==> src/rtl/npu_pkg.sv <==
// npu_pkg: shared NPU layer types, datapath widths and the tile command record
package npu_pkg;

    localparam int CH_W  = 11;
    localparam int PIX_W = 14;

    typedef enum logic [1:0] {
        LT_PW  = 2'd0,
        LT_DW  = 2'd1,
        LT_STD = 2'd2,
        LT_LIN = 2'd3
    } layer_type_e;

    typedef struct packed {
        logic [CH_W-1:0]  k_base;
        logic [6:0]       k_len;
        logic [CH_W-1:0]  d_base;
        logic [6:0]       d_len;
        logic [PIX_W-1:0] p_base;
        logic [PIX_W-1:0] p_len;
        logic             first_d;
        logic             last_d;
        logic             last;
    } tile_cmd_t;

endpackage

==> src/rtl/tile_loop_counter.sv <==
// tile_loop_counter: one loop level of the tile nest (running base, clipped length, last flag)
module tile_loop_counter #(
    parameter int W      = 11,
    parameter int STEP_W = 7,
    parameter int LEN_W  = 7
) (
    input  logic              clk,
    input  logic              rst_n,
    input  logic              clr,
    input  logic              adv,
    input  logic [STEP_W-1:0] step,
    input  logic [W-1:0]      bound,
    output logic [W-1:0]      base,
    output logic [LEN_W-1:0]  len,
    output logic              last
);

    // One bit wider than the widest operand so base+step can never wrap
    localparam int SW = (W > STEP_W ? W : STEP_W) + 1;

    logic [SW-1:0] stp, rem, sum;

    assign stp  = SW'(step);
    assign rem  = SW'(bound - base);
    assign sum  = SW'(base) + stp;
    assign last = sum >= SW'(bound);
    assign len  = LEN_W'(stp < rem ? stp : rem);

    always_ff @(posedge clk or negedge rst_n)
        if (!rst_n)
            base <= '0;
        else if (clr)
            base <= '0;
        else if (adv)
            base <= last ? '0 : sum[W-1:0];

endmodule

==> src/rtl/tile_scheduler.sv <==
// tile_scheduler: walks the K / pixel / D tile nest of one layer and issues tile commands
module tile_scheduler
    import npu_pkg::*;
(
    input  logic             clk,
    input  logic             rst_n,
    input  logic             start_i,
    input  logic [1:0]       layer_type_i,
    input  logic [CH_W-1:0]  in_D_i,
    input  logic [CH_W-1:0]  out_K_i,
    input  logic [6:0]       out_R_i,
    input  logic [6:0]       out_C_i,
    input  logic [31:0]      tile_n_i,
    input  logic [6:0]       tile_D_i,
    input  logic [6:0]       tile_K_i,
    output logic             cmd_valid_o,
    input  logic             cmd_ready_i,
    output logic [CH_W-1:0]  cmd_k_base_o,
    output logic [6:0]       cmd_k_len_o,
    output logic [CH_W-1:0]  cmd_d_base_o,
    output logic [6:0]       cmd_d_len_o,
    output logic [PIX_W-1:0] cmd_p_base_o,
    output logic [PIX_W-1:0] cmd_p_len_o,
    output logic             cmd_first_d_o,
    output logic             cmd_last_d_o,
    output logic             cmd_last_o,
    output logic             busy_o,
    output logic             done_o,
    output logic             err_o
);

    typedef enum logic [1:0] {IDLE, LOAD, ISSUE, DONE} state_e;

    state_e           state;
    layer_type_e      lt;
    logic [CH_W-1:0]  in_d, out_k, k_base, d_base;
    logic [6:0]       out_r, out_c, tile_d, tile_k, k_len, d_len;
    logic [31:0]      tile_n;
    logic [PIX_W-1:0] p_total, p_base, p_len;
    logic             valid, busy, done, err;
    logic             k_last, p_last, d_last;
    tile_cmd_t        cmd;

    wire load       = state == LOAD;
    wire dw         = lt == LT_DW;
    wire d_last_eff = dw | d_last;
    wire cmd_last   = k_last & p_last & d_last_eff;
    wire hs         = valid & cmd_ready_i;
    wire bad_geom   = in_d == '0 || out_k == '0 || out_r == '0 || out_c == '0 ||
                      tile_n == '0 || tile_d == '0 || tile_k == '0;

    // Depthwise layers have no D loop: the pixel level advances on every handshake
    tile_loop_counter #(.W(CH_W), .STEP_W(7), .LEN_W(7)) u_k (
        .clk(clk), .rst_n(rst_n), .clr(load), .adv(hs & d_last_eff & p_last),
        .step(tile_k), .bound(out_k), .base(k_base), .len(k_len), .last(k_last)
    );

    tile_loop_counter #(.W(PIX_W), .STEP_W(32), .LEN_W(PIX_W)) u_p (
        .clk(clk), .rst_n(rst_n), .clr(load), .adv(hs & d_last_eff),
        .step(tile_n), .bound(p_total), .base(p_base), .len(p_len), .last(p_last)
    );

    tile_loop_counter #(.W(CH_W), .STEP_W(7), .LEN_W(7)) u_d (
        .clk(clk), .rst_n(rst_n), .clr(load), .adv(hs & ~dw),
        .step(tile_d), .bound(in_d), .base(d_base), .len(d_len), .last(d_last)
    );

    always_ff @(posedge clk or negedge rst_n)
        if (!rst_n) begin
            state   <= IDLE;
            lt      <= LT_PW;
            in_d    <= '0;
            out_k   <= '0;
            out_r   <= '0;
            out_c   <= '0;
            tile_n  <= '0;
            tile_d  <= '0;
            tile_k  <= '0;
            p_total <= '0;
            valid   <= 1'b0;
            busy    <= 1'b0;
            done    <= 1'b0;
            err     <= 1'b0;
        end else begin
            case (state)
                IDLE:
                    if (start_i) begin
                        lt     <= layer_type_e'(layer_type_i);
                        in_d   <= in_D_i;
                        out_k  <= out_K_i;
                        out_r  <= out_R_i;
                        out_c  <= out_C_i;
                        tile_n <= tile_n_i;
                        tile_d <= tile_D_i;
                        tile_k <= tile_K_i;
                        err    <= 1'b0;
                        busy   <= 1'b1;
                        state  <= LOAD;
                    end
                LOAD: begin
                    p_total <= PIX_W'(out_r) * PIX_W'(out_c);
                    if (bad_geom) begin
                        err   <= 1'b1;
                        done  <= 1'b1;
                        state <= DONE;
                    end else begin
                        valid <= 1'b1;
                        state <= ISSUE;
                    end
                end
                ISSUE:
                    if (hs && cmd_last) begin
                        valid <= 1'b0;
                        done  <= 1'b1;
                        state <= DONE;
                    end
                default: begin
                    done  <= 1'b0;
                    busy  <= 1'b0;
                    state <= IDLE;
                end
            endcase
        end

    // Fields read as zero whenever no command is offered
    always_comb begin
        cmd = '0;
        if (valid) begin
            cmd.k_base  = k_base;
            cmd.k_len   = k_len;
            cmd.d_base  = dw ? k_base : d_base;
            cmd.d_len   = dw ? k_len : d_len;
            cmd.p_base  = p_base;
            cmd.p_len   = p_len;
            cmd.first_d = dw | (d_base == '0);
            cmd.last_d  = d_last_eff;
            cmd.last    = cmd_last;
        end
    end

    assign cmd_valid_o   = valid;
    assign cmd_k_base_o  = cmd.k_base;
    assign cmd_k_len_o   = cmd.k_len;
    assign cmd_d_base_o  = cmd.d_base;
    assign cmd_d_len_o   = cmd.d_len;
    assign cmd_p_base_o  = cmd.p_base;
    assign cmd_p_len_o   = cmd.p_len;
    assign cmd_first_d_o = cmd.first_d;
    assign cmd_last_d_o  = cmd.last_d;
    assign cmd_last_o    = cmd.last;
    assign busy_o        = busy;
    assign done_o        = done;
    assign err_o         = err;

endmodule

==> config.mk <==
export PLATFORM = ihp-sg13g2
export DESIGN_NAME = tile_scheduler
export DESIGN_NICKNAME = d
export VERILOG_FILES = /design/src/rtl/npu_pkg.sv /design/src/rtl/tile_loop_counter.sv /design/src/rtl/tile_scheduler.sv
export SDC_FILE = /design/constraint.sdc
export NUM_CORES = 1
export LEC_CHECK = 0
export BUFFER_PORTS_ARGS = -buffer_cell sg13g2_buf_2
export CELL_PAD_IN_SITES_DETAIL_PLACEMENT = 1
export CELL_PAD_IN_SITES_GLOBAL_PLACEMENT = 2
export CORE_MARGIN = 22
export CORE_UTILIZATION = 38
export DETAILED_ROUTE_END_ITERATION = 10
export PLACE_DENSITY_LB_ADDON = 0.1
export SETUP_SLACK_MARGIN = 0.02
export SYNTH_ARGS = -nofsm -noshare
export SYNTH_HDL_FRONTEND = slang
export SYNTH_SLANG_ARGS = --single-unit
==> constraint.sdc <==
create_clock -name clk -period 3.9 [get_ports clk]
set_clock_uncertainty 0.05 [all_clocks]
set_input_delay 0.39 -clock clk [delete_from_list [all_inputs] [get_ports clk]]
set_output_delay 0.39 -clock clk [all_outputs]
set_load 0.01 [all_outputs]
==> ihp-sg13g2_excerpts/config.mk <==
# Some lines of ihp-sg13g2/config.mk
# A value set with ?= is a default, which the design's own settings replace.
export DONT_USE_CELLS += \
sg13g2_lgcp_1 \
sg13g2_sighold \
sg13g2_slgcp_1 \
sg13g2_dfrbp_2
export IO_PLACER_V ?= Metal2
export IO_PLACER_H ?= Metal3
export CORE_MARGIN ?= 17.5
export PLACE_DENSITY ?= 0.65
export MIN_ROUTING_LAYER    ?= Metal2
export MAX_ROUTING_LAYER    ?= Metal5
==> ihp-sg13g2_excerpts/tech.lef <==
# Some lines of ihp-sg13g2/lef/sg13g2_tech.lef
LAYER Metal2
  TYPE ROUTING ;
  DIRECTION VERTICAL ;
  PITCH 0.48 ;
  WIDTH 0.20 ;
END Metal2
LAYER Metal3
  TYPE ROUTING ;
  DIRECTION HORIZONTAL ;
  PITCH 0.42 ;
  WIDTH 0.20 ;
END Metal3
LAYER Metal4
  TYPE ROUTING ;
  DIRECTION VERTICAL ;
  PITCH 0.48 ;
  WIDTH 0.20 ;
END Metal4
LAYER Metal5
  TYPE ROUTING ;
  DIRECTION HORIZONTAL ;
  PITCH 0.42 ;
  WIDTH 0.20 ;
END Metal5
# Some lines of ihp-sg13g2/lef/sg13g2_stdcell.lef
SITE CoreSite
  CLASS CORE ;
  SIZE 0.48 BY 3.78 ;
END CoreSite
==> ihp-sg13g2_excerpts/setRC.tcl <==
# Some lines of ihp-sg13g2/setRC.tcl
# kohm/um and pF/um, for estimates until the routed wires are extracted.
set_layer_rc -layer Metal2 -resistance 2.53519E-03 -capacitance 1.69121E-04
set_layer_rc -layer Metal3 -resistance 1.54329E-03 -capacitance 1.82832E-04
set_layer_rc -layer Metal4 -resistance 6.31424E-04 -capacitance 1.66454E-04
set_layer_rc -layer Metal5 -resistance 6.84051E-04 -capacitance 8.57431E-05
set_wire_rc -signal -resistance 2.07259E-03 -capacitance 1.73072E-04
set_wire_rc -clock -resistance 2.48603E-03 -capacitance 1.44812E-04
==> ihp-sg13g2_excerpts/cells.lib <==
/* Parts of the Liberty data used for synthesis and timing (excerpt, values as in the source). It
   holds, for a selection of cell families, the type with the most total area after synthesis of run
   1. Some cells of the worst setup path after synthesis of run 1 are included. Some of that path's
   arcs have their delay table, with only the index points near the path's slews and loads. Further
   tables are examples, with their first few index points only. Everything else is left out. */
/* ihp-sg13g2/lib/sg13g2_stdcell_typ_1p20V_25C.lib */
library (sg13g2_stdcell_typ_1p20V_25C) {
  delay_model : table_lookup;
  capacitive_load_unit (1,pf);
  leakage_power_unit : "1pW";
  time_unit : "1ns";
  voltage_unit : "1V";
  nom_temperature : 25;
  nom_voltage : 1.2;
  operating_conditions (sg13g2_stdcell_typ_1p20V_25C) {
    process : 1;
    temperature : 25;
    voltage : 1.2;
  }
  lu_table_template (TIMING_DELAY_7x7ds1) {
    variable_1 : input_net_transition;
    variable_2 : total_output_net_capacitance;
  }
  power_lut_template (passive_POWER_7x1ds1) {
    variable_1 : input_transition_time;
  }
  cell (sg13g2_a21oi_1) {
    area : 9.072;
    pin (Y) {
      direction : "output";
      function : "!((A1*A2)+B1)";
      timing () {
        related_pin : "A1";
        timing_sense : negative_unate;
        timing_type : combinational;
        cell_fall (TIMING_DELAY_7x7ds1) {
          index_1 ("0.0186, 0.0966, 0.174");
          index_2 ("0.001, 0.0234");
          values ( \
            "0.0394872, 0.134277", \
            "0.0686326, 0.176287", \
            "0.0868663, 0.213236" \
          );
        }
      }
    }
    pin (A1) {
      direction : "input";
      capacitance : 0.00301392;
    }
    pin (A2) {
      direction : "input";
      capacitance : 0.00304949;
    }
    pin (B1) {
      direction : "input";
      capacitance : 0.00287829;
    }
  }
  cell (sg13g2_buf_2) {
    area : 9.072;
    pin (X) {
      direction : "output";
      function : "A";
      timing () {
        related_pin : "A";
        timing_sense : positive_unate;
        timing_type : combinational;
        cell_rise (TIMING_DELAY_7x7ds1) {
          index_1 ("0.0186, 0.0966, 0.174, 0.3294");
          index_2 ("0.001, 0.0468");
          values ( \
            "0.0560683, 0.126202", \
            "0.0935084, 0.164723", \
            "0.117733, 0.190429", \
            "0.152792, 0.229717" \
          );
        }
      }
    }
    pin (A) {
      direction : "input";
      capacitance : 0.00261926;
    }
  }
  cell (sg13g2_dfrbpq_1) {
    area : 48.9888;
    cell_leakage_power : 510.516;
    pin (Q) {
      direction : "output";
      function : "IQ";
    }
    pin (CLK) {
      direction : "input";
      capacitance : 0.00276968;
      internal_power () {
        rise_power (passive_POWER_7x1ds1) {
          index_1 ("0.0186, 0.0966");
          values ( \
            "0.0110468, 0.0106605" \
          );
        }
      }
    }
    pin (D) {
      direction : "input";
      capacitance : 0.00141962;
    }
    pin (RESET_B) {
      direction : "input";
      capacitance : 0.00508666;
    }
    ff (IQ,IQN) {
      clear : "RESET_B'";
      clocked_on : "CLK";
      next_state : "D";
    }
  }
  cell (sg13g2_mux2_1) {
    area : 18.144;
    cell_leakage_power : 246.339;
    pin (X) {
      direction : "output";
      function : "(!S*A0)+(S*A1)";
    }
    pin (A0) {
      direction : "input";
      capacitance : 0.00278055;
    }
    pin (A1) {
      direction : "input";
      capacitance : 0.00288461;
    }
    pin (S) {
      direction : "input";
      capacitance : 0.00505031;
    }
  }
  cell (sg13g2_nand2_1) {
    area : 7.2576;
    cell_leakage_power : 81.2456;
    pin (Y) {
      direction : "output";
      function : "!(A*B)";
    }
    pin (A) {
      direction : "input";
      capacitance : 0.00288593;
    }
    pin (B) {
      direction : "input";
      capacitance : 0.00297812;
    }
  }
  cell (sg13g2_nor2b_1) {
    area : 9.072;
    pin (Y) {
      direction : "output";
      function : "!(A+!B_N)";
      timing () {
        related_pin : "B_N";
        timing_sense : positive_unate;
        timing_type : combinational;
        cell_fall (TIMING_DELAY_7x7ds1) {
          index_1 ("0.0186, 0.0966");
          index_2 ("0.001, 0.0234");
          values ( \
            "0.0589287, 0.112919", \
            "0.0923238, 0.147495" \
          );
        }
      }
    }
    pin (A) {
      direction : "input";
      capacitance : 0.00292348;
    }
    pin (B_N) {
      direction : "input";
      capacitance : 0.00226593;
    }
  }
  cell (sg13g2_o21ai_1) {
    area : 9.072;
    cell_leakage_power : 126.64;
    pin (Y) {
      direction : "output";
      function : "!((A1+A2)*B1)";
      timing () {
        related_pin : "A1";
        timing_sense : negative_unate;
        timing_type : combinational;
        cell_fall (TIMING_DELAY_7x7ds1) {
          index_1 ("0.0186, 0.0966, 0.174, 0.3294");
          index_2 ("0.001, 0.0234, 0.039");
          values ( \
            "0.0463427, 0.141384, 0.206096", \
            "0.0732122, 0.176555, 0.241735", \
            "0.089886, 0.206298, 0.274053", \
            "0.11147, 0.254549, 0.329951" \
          );
        }
      }
    }
    pin (A1) {
      direction : "input";
      capacitance : 0.00337155;
    }
    pin (A2) {
      direction : "input";
      capacitance : 0.0033406;
    }
    pin (B1) {
      direction : "input";
      capacitance : 0.00320963;
    }
  }
  cell (sg13g2_xnor2_1) {
    area : 14.5152;
    cell_leakage_power : 194.767;
    pin (Y) {
      direction : "output";
      function : "!(A^B)";
    }
    pin (A) {
      direction : "input";
      capacitance : 0.00562179;
    }
    pin (B) {
      direction : "input";
      capacitance : 0.00508831;
    }
  }
}
* Cells and area after synthesis of run 1, for the excerpt's cell types *
cells by type
  cell                           count  total area (µm²)
  dfrbpq_1                       140    6858.4
  o21ai_1                        194    1760.0
  xnor2_1                        114    1654.7
  nand2_1                        224    1625.7
  mux2_1                         71     1288.2
  a21oi_1                        120    1088.6
  nor2b_1                        38     344.7
  buf_2                          37     335.7
  types not in the excerpt (28)  997    9414.8
  total                          1935   24370.9

* Slew, load and delay along the worst setup path after synthesis of run 1 *
Ideal clock, no wire load.

start of the path
  path kind = flip-flop to output port
  clock arrival at the launching flip-flop = 0.0000 ns

arcs
  cell      pins      edge in and out  input slew (ns)  load capacitance (pF)  arc delay (ns)
  dfrbpq_1  CLK to Q  rise to fall     0.0000           0.0036                 0.1515
  buf_4     A to X    fall to fall     0.0218           0.0097                 0.0700
  nor2b_1   B_N to Y  fall to fall     0.0228           0.0093                 0.0808
  o21ai_1   A2 to Y   fall to rise     0.0424           0.0027                 0.0793
  buf_2     A to X    rise to rise     0.0667           0.0150                 0.1008
  a21o_1    A2 to X   rise to rise     0.0438           0.0027                 0.1007
  buf_2     A to X    rise to rise     0.0282           0.0117                 0.0772
  a21oi_1   A1 to Y   rise to fall     0.0362           0.0089                 0.0804
  nor4_2    A to Y    fall to rise     0.0730           0.0095                 0.1800
  o21ai_1   A1 to Y   rise to fall     0.1447           0.0060                 0.1082
  a221oi_1  A2 to Y   fall to rise     0.0677           0.0027                 0.1526
  buf_2     A to X    rise to rise     0.1042           0.0241                 0.1319
  or3_1     B to X    rise to rise     0.0622           0.0027                 0.0887
  buf_2     A to X    rise to rise     0.0261           0.0092                 0.0722
  a21oi_1   A2 to Y   rise to fall     0.0311           0.0030                 0.0567
  a221oi_1  A2 to Y   fall to rise     0.0557           0.0060                 0.1775
  a21oi_1   A1 to Y   rise to fall     0.1442           0.0059                 0.1060
  a221oi_1  A2 to Y   fall to rise     0.0750           0.0039                 0.1661
  buf_4     A to X    rise to rise     0.1195           0.0327                 0.1478
  buf_8     A to X    rise to rise     0.0528           0.0272                 0.0828
  mux2_1    S to X    rise to fall     0.0285           0.0028                 0.1483
  nor2_1    B to Y    fall to rise     0.0362           0.0100                 0.0949

at the end point
  data arrival time = 2.4542 ns
  data required time = 3.4600 ns
  slack = 1.0058 ns

==> impl_metrics.csv, run 1 <==
group,metric,value,unit
logic_synthesis,yosys_warnings,1,
global_route,grt_max_degree,17,
status,status,"finished with violations",
logic_synthesis,syn-cell-area,24370,um2
min_path,hold_class,"input port to flip-flop",
clock_network,cts_inserted_buffers,49,
sta,hold_violations,0,
routing,drt_iter0_drc,608,
routing,drt-wirelength-per-cell,31.29,um
status,violations,"fanout limit",
place,port_buffers,158,
global_route,grt_pass1_wl,99.11,mm
place,gp_congestion,0.5348,
logic_synthesis,synthTopCellsByCount,"224 x nand2_1, 194 x o21ai_1, 166 x buf_1, 160 x nor2_1, 140 x dfrbpq_1",
sta,fin_ws,0.2481,ns
setup_path,critical_path.top_delay_family,"compound AO/OA/AOI/OAI gates",
routing,vias,13454,
setup_path,required,3.46,ns
setup_path,crit_type,"flip-flop to output pin",
final_layout,final_nets,2159,
routing,via_per_inst,6.465,
sta,fin_crit,3.652,ns
clock_network,htree_levels,5,
setup_path,start_kind,"flip-flop",
setup_path,end_kind,"output pin",
logic_synthesis,seq_area_frac_synth,28.14,%
clock_network,postCtsHoldBufs,0,
sta,drv_fanout,1,
clock_network,clk_latency,0.38,ns
logic_synthesis,synth.distinct_cells,36,
setup_path,crit_fanout,6,
final_layout,drive_above_1_share,11.48,%
flow_run,drv_cap,0,
routing,antenna_left,0,
floorplan,initial_core_util,38.62,%
sta,finalSetupViolCount,0,
logic_synthesis,synth_flop_cell,"dfrbpq_1",
routing,finalWirelength,65.12,mm
sta,max_clock_freq,273.8,MHz
final_layout,n_fill_cell,4710,
floorplan,core_area,63110,um2
final_layout,diodes,0,
floorplan,fp.dieH,297.3,um
routing,drt_first_pass_iters,4,
setup_path,crit_arrival,3.21,ns
global_route,grt.overflow.total,0,
place,post-place-ws,0.2184,ns
clock_network,clock_path_buffers,3,
sta,maxSlewHeadroom,79.97,%
floorplan,num_rows,66,
floorplan,tapCellCount,0,
clock_network,clk_root_buffer_cell,"buf_8",
logic_synthesis,avgSynthCellArea,12.60,um2
floorplan,die_w,297.3,um
setup_path,cp_slowest_cell,"nor4_2",
final_layout,area_growth_syn_to_layout,8.755,%
setup_path,cp_common_cell,"buf_2",
setup_path,crit_chain,"nor2b_2 -> o21ai_1 -> a21o_2 -> a21oi_2 -> nor4_2 -> o21ai_1 -> a221oi_1 -> buf_2 -> or3_1 -> nand3_1 -> a221oi_1 -> a21oi_1 -> a221oi_1 -> buf_2 -> buf_1 -> buf_2 -> mux2_1 -> nor2_1 -> buf_2",
clock_network,clkTransAtPathRegs,0.03,ns
global_route,grt_pass1_vias,14095,
setup_path,cpPeakStageDelay,0.23,ns
floorplan,die_area,88360,um2
logic_synthesis,synth-seq-cells,140,
logic_synthesis,synth.most_common_cell,"nand2_1",
sta,tightestPinTransition,0.5023,ns
logic_synthesis,post-synth-top-area-fraction,28.14,%
logic_synthesis,synth_area_leaders,"dfrbpq_1 28%, o21ai_1 7.2%, xnor2_1 6.8%",
global_route,antenna_found_initial,0,
clock_network,cts_tree,"built",
clock_network,cts_num_sinks,140,
logic_synthesis,synthCells,1935,
logic_synthesis,syn_nets,2023,
logic_synthesis,yosysTopAreaCell,"dfrbpq_1",
global_route,grtUsageTotal,9.573,%
routing,remaining_drc_errors,0,
place,place_hpwl,53.41,mm
floorplan,pin_count,159,
setup_path,path_buf_inv,5,
sta,period_share,93.64,%
sta,drv_slew,0,
[worst paths after layout]
| path | start | end | slack [ns] | depth (start not counted) |
|---|---|---|---|---|
| min in group asynchronous | rst_n | u_p.base[7]$_DFFE_PN0P_ | 0.23 | 1 |
| worst min-delay path | out_R_i[3] | out_r[3]$_DFFE_PN0P_ | 0.12 | 3 |
| max in group asynchronous | rst_n | tile_n[31]$_DFFE_PN0P_ | 2.57 | 5 |
| worst min register to register | err_o$_DFFE_PN0P_ | err_o$_DFFE_PN0P_ | 0.27 | 2 |
| worst max-delay path | u_p.base[0]$_DFFE_PN0P_ | cmd_p_len_o[11] | 0.25 | 19 |
| worst max register to register | u_p.base[0]$_DFFE_PN0P_ | u_p.base[2]$_DFFE_PN0P_ | 0.60 | 16 |
[cell usage in the layout (no fill, tap or decap), types with 4 or more instances in the layout]
cell,n
or4_1,6
nor3_1,45
dfrbpq_1,140
buf_1,150
nand2_1,222
nand3_1,66
a21oi_2,7
a21o_1,36
xor2_1,41
mux2_1,71
xnor2_1,114
and2_1,50
inv_1,115
nand2_2,4
nand2b_1,55
a22oi_1,52
nand4_1,52
and3_2,4
nor4_1,17
nor2_1,160
buf_2,164
buf_8,33
nand3b_1,15
or2_1,23
and3_1,8
nor2b_1,37
buf_16,16
or3_1,17
o21ai_1,194
nor4_2,4
a221oi_1,37
a21oi_1,118
[layer usage]
| layer | track usage (%) | vias to the layer above | wire, um |
|---|---|---|---|
| Metal5 | 0 | - | 0 |
| Metal4 | 0.1793 | 0 | 1553 |
| Metal3 | 15.63 | 204 | 29370 |
| Metal2 | 23.26 | 6345 | 34200 |
| Metal1 | - | 6905 | - |
[tightest hold or removal path, delay by kind of cell]
family,cells,cell delay (ns)
buffers and inverters,1,0.06
and+or+nand+nor,1,0.03
AOI/OAI and AO/OA,1,0.04
[metrics by stage]
step | util [%] | TNS [ns] | hold WS [ns] | std cells | area, um2
after global placement | 39.25 | 0 | 0.2375 | 2006 | 24770
after CTS | 41.80 | 0 | 0.07343 | 2071 | 26380
after detailed placement | 39.25 | 0 | 0.2597 | 2006 | 24770
after floorplan | - | 0 | 0.2278 | 1935 | 24370
final | 42.00 | 0 | 0.1182 | 2081 | 26510
after global routing | 42.00 | -0.06755 | 0.06784 | 2081 | 26510
[cell type report]
type / instances / area (um2) / area share, %
Multi-Input combinational cell: 1461 / 14920 / 56.29
Sequential cell: 140 / 6858 / 25.87
Timing Repair Buffer: 315 / 2591 / 9.775
Clock buffer: 49 / 1504 / 5.675
Inverter: 104 / 567.9 / 2.143
Clock inverter: 12 / 65.32 / 0.2464
[kinds of logic after synthesis]
kind of cell,after synthesis,synth area share (%)
and+or+nand+nor,790,28.06
AOI/OAI and AO/OA,445,18.43
buffers and inverters,334,10.85
xor gates and xnor gates,155,9.232
DFF,140,28.14
muxes,71,5.286
[repair_timing]
| action | CTS | global route |
|---|---|---|
| gates cloned | 0 | 0 |
| setup buffers | 4 | 10 |
| setup endpoints to repair | 14 | 27 |
| resized for setup | 1 | 11 |
| pin swaps | 2 | 9 |
[flip-flops by register name, indices dropped and copies added, names as in the netlist]
register / flops
state: 2
busy_o: 1
out_k: 11
lt: 2
out_r: 7
out_c: 7
p_total: 14
cmd_valid_o: 1
u_d.base: 11
u_p.base: 14
err_o: 1
in_d: 11
tile_n: 32
u_k.base: 11
done_o: 1
tile_k: 7
tile_d: 7
Power of run 1 is not shown: default switching activity piles up to over one toggle a cycle in this logic, so the estimate is an artifact.
==> inputs of run 2 (changes only) <==
--- a/config.mk
+++ b/config.mk
@@ -15,4 +15,5 @@
 export SETUP_SLACK_MARGIN = 0.02
 export SYNTH_ARGS = -nofsm -noshare
 export SYNTH_HDL_FRONTEND = slang
+export SYNTH_HIERARCHICAL = 1
 export SYNTH_SLANG_ARGS = --single-unit
==> constraint.sdc (replaced) <==
create_clock -name clk -period 3.9 [get_ports clk]
set_clock_uncertainty 0.05 [all_clocks]
set_input_delay 0.78 -clock clk [delete_from_list [all_inputs] [get_ports clk]]
set_output_delay 0.78 -clock clk [all_outputs]
set_load 0.01 [all_outputs]
==> run 2 against run 1 <==
  * The flow still finishes with violations (fanout limit)
  * Utilization grew 1.8 points
  * Area after synthesis increased by 6.2%
  * Fmax down 4.9%
  * Routed wire length grew 14%
  * Die area is 5.3% higher
  * Cell count up 12%
  * Global-route usage rose by 0.59 points
  * Non-clock buffer count rose by 71
  * Count of clock-buffer cells in the layout did not move
  * First-iteration DRC count up 31%
==> impl_metrics.csv, run 2 <==
group,metric,value,unit
status,status,"finished with violations",
status,violations,"fanout limit",
logic_synthesis,synth_flop_cell,"dfrbpq_1",
sta,maxSlewHeadroom,79.54,%
global_route,antenna_found_initial,0,
routing,drt_iter0_drc,795,
min_path,hold_depth,2,
setup_path,cp_common_cell,"buf_1",
place,port_buffers,158,
routing,drt_first_pass_iters,5,
logic_synthesis,avgSynthCellArea,12.83,um2
global_route,grt_pass1_wl,111.0,mm
clock_network,htree_levels,5,
setup_path,r2r_end,"u_d/base[6]$_DFFE_PN0P_",
floorplan,initial_core_util,38.64,%
clock_network,cts_inserted_buffers,49,
global_route,grt_max_degree,17,
setup_path,crit_fanout,8,
clock_network,clk_latency,0.38,ns
sta,fin_crit,3.840,ns
clock_network,clk_root_buffer_cell,"buf_8",
global_route,grt.overflow.total,0,
routing,wl_metal4,2.107,mm
final_layout,most-common-layout-cells,"215 x nand2_1, 205 x buf_1, 188 x o21ai_1, 178 x buf_2, 151 x inv_1",
min_path,min_from,"err_o$_DFFE_PN0P_",
logic_synthesis,seq_area_frac_synth,26.50,%
routing,drt-wirelength-per-cell,31.92,um
final_layout,largest_reg_flops,32,
setup_path,rr_worst_depth,35,
final_layout,drive_above_1_share,12.42,%
routing,vias,15346,
logic_synthesis,syn_nets,2105,
clock_network,postCtsHoldBufs,0,
sta,tightestPinTransition,0.5129,ns
place,gp_congestion,0.5387,
final_layout,multi_input_area,16970,um2
sta,max_clock_freq,260.4,MHz
setup_path,end_kind,"flip-flop",
final_layout,diodes,0,
sta,rsz0062_at_grt,"true",
logic_synthesis,synth.distinct_cells,38,
final_layout,area_growth_syn_to_layout,13.43,%
setup_path,rrSetupSlack,0.06,ns
routing,via_per_inst,6.572,
routing,finalWirelength,74.53,mm
floorplan,num_rows,68,
routing,wl_metal2,39.28,mm
place,place_hpwl,60.06,mm
logic_synthesis,yosysTopAreaCell,"dfrbpq_1",
sta,drv_slew,0,
routing,antenna_left,0,
floorplan,pin_count,159,
routing,maxUsedRoutingLayer,"Metal4",
min_path,whs_endpoint,"err_o$_DFFE_PN0P_",
floorplan,die_area,93030,um2
routing,remaining_drc_errors,0,
final_layout,regMostFlops,"tile_n",
global_route,grt_pass1_vias,15601,
clock_network,clock_path_buffers,3,
min_path,hold_class,"flip-flop to flip-flop",
final_layout,ff_latch_area,6884,um2
setup_path,crit_arrival,4.05,ns
logic_synthesis,synthCells,2017,
setup_path,worstReg2RegStart,"tile_d[1]$_DFFE_PN0P_",
logic_synthesis,synth_area_leaders,"dfrbpq_1 26%, mux2_1 8.1%, o21ai_1 6.6%",
floorplan,core_area,66990,um2
setup_path,cp_slowest_cell,"dfrbpq_1",
final_layout,largestRegisters,"tile_n (32), p_total (14), u_p/base (14)",
sta,drv_fanout,1,
clock_network,clkTransAtPathRegs,0.03,ns
setup_path,cpPeakStageDelay,0.24,ns
sta,hold_violations,0,
logic_synthesis,post-synth-top-area-fraction,26.50,%
global_route,grtUsageTotal,10.16,%
setup_path,required,4.11,ns
logic_synthesis,yosys_warnings,6,
sta,period_share,98.46,%
flow_run,drv_cap,0,
clock_network,cts_num_sinks,140,
final_layout,n_fill_cell,4943,
logic_synthesis,synth-seq-cells,140,
logic_synthesis,synthTopCellsByCount,"217 x nand2_1, 188 x o21ai_1, 148 x nor2_1, 142 x inv_1, 140 x dfrbpq_1",
sta,finalSetupViolCount,0,
floorplan,tapCellCount,0,
floorplan,die_w,305,um
final_layout,mostFrequentLayoutCell,"nand2_1",
logic_synthesis,syn-cell-area,25890,um2
final_layout,final_nets,2413,
sta,timing.hold.ws,0.2448,ns
logic_synthesis,synth.most_common_cell,"nand2_1",
floorplan,fp.dieH,305,um
clock_network,cts_tree,"built",
routing,routed-wl-metal3,33.14,mm
setup_path,crit_type,"flip-flop to flip-flop",
setup_path,start_kind,"flip-flop",
run 2: critical path, delay by kind of cell, from the launching register on:
kind | cells | cell delay [ns]
compound gates | 9 | 1.26
buf+inv | 24 | 1.87
xor+xnor | 1 | 0.14
flops | 1 | 0.24
simple gates | 1 | 0.14
run 2: metal layers:
layer | vias to the layer above | global-route usage [%]
Metal2 | 7334 | 24.87
Metal1 | 7738 | -
Metal4 | 0 | 0.2667
Metal3 | 274 | 16.39
Metal5 | - | 0
run 2: area by class of cell:
type                            count  share of cell area, %
Inverter                          143                  2.676
Clock buffer                       49                  5.123
Timing Repair Buffer              386                  10.75
Clock inverter                     12                 0.2225
Sequential cell                   140                  23.44
Multi-Input combinational cell   1605                  57.79
run 2: logic make-up after synthesis:
family / count (synthesis) / synth area share [%]
mux: 116 / 8.132
buf+inv: 272 / 8.258
compound gates: 481 / 19.29
simple gates: 855 / 29.24
flops: 140 / 26.50
xor+xnor: 153 / 8.580
run 2: how the worst max path moves through the flow:
stage                                    endpoint  slack [ns]                     from
after floorplan                    cmd_p_len_o[9]        0.71   p_total[4]$_DFFE_PN0P_
after global placement    u_k/base[2]$_DFFE_PN0P_        0.26  u_d/base[2]$_DFFE_PN0P_
after detailed placement           cmd_p_len_o[0]        0.11  u_p/base[6]$_DFFE_PN0P_
after CTS                              cmd_last_o        0.04  u_d/base[2]$_DFFE_PN0P_
after global routing      u_d/base[6]$_DFFE_PN0P_       -0.22    tile_d[1]$_DFFE_PN0P_
final                     u_d/base[6]$_DFFE_PN0P_        0.06    tile_d[1]$_DFFE_PN0P_
run 2: per-stage QoR:
stage               setup TNS (ns)  cell area (um2)  setup WS (ns)  cells  util, %
CTS                              0            28850        0.03505   2282    43.06
floorplan                        0            25890         0.7052   2017        -
global placement                 0            27150         0.2629   2207    40.52
global route                -1.532            29360        -0.2245   2335    43.83
detailed placement               0            27150         0.1076   2207    40.52
finish                           0            29360        0.06012   2335    43.83
run 2: what timing repair did:
action | 4_1_cts | 5_1_grt
setup buffers | 14 | 53
setup endpoints to repair | 15 | 27
pin swaps | 10 | 35
resized for setup | 4 | 35
Power of run 2 is left out for the same reason.
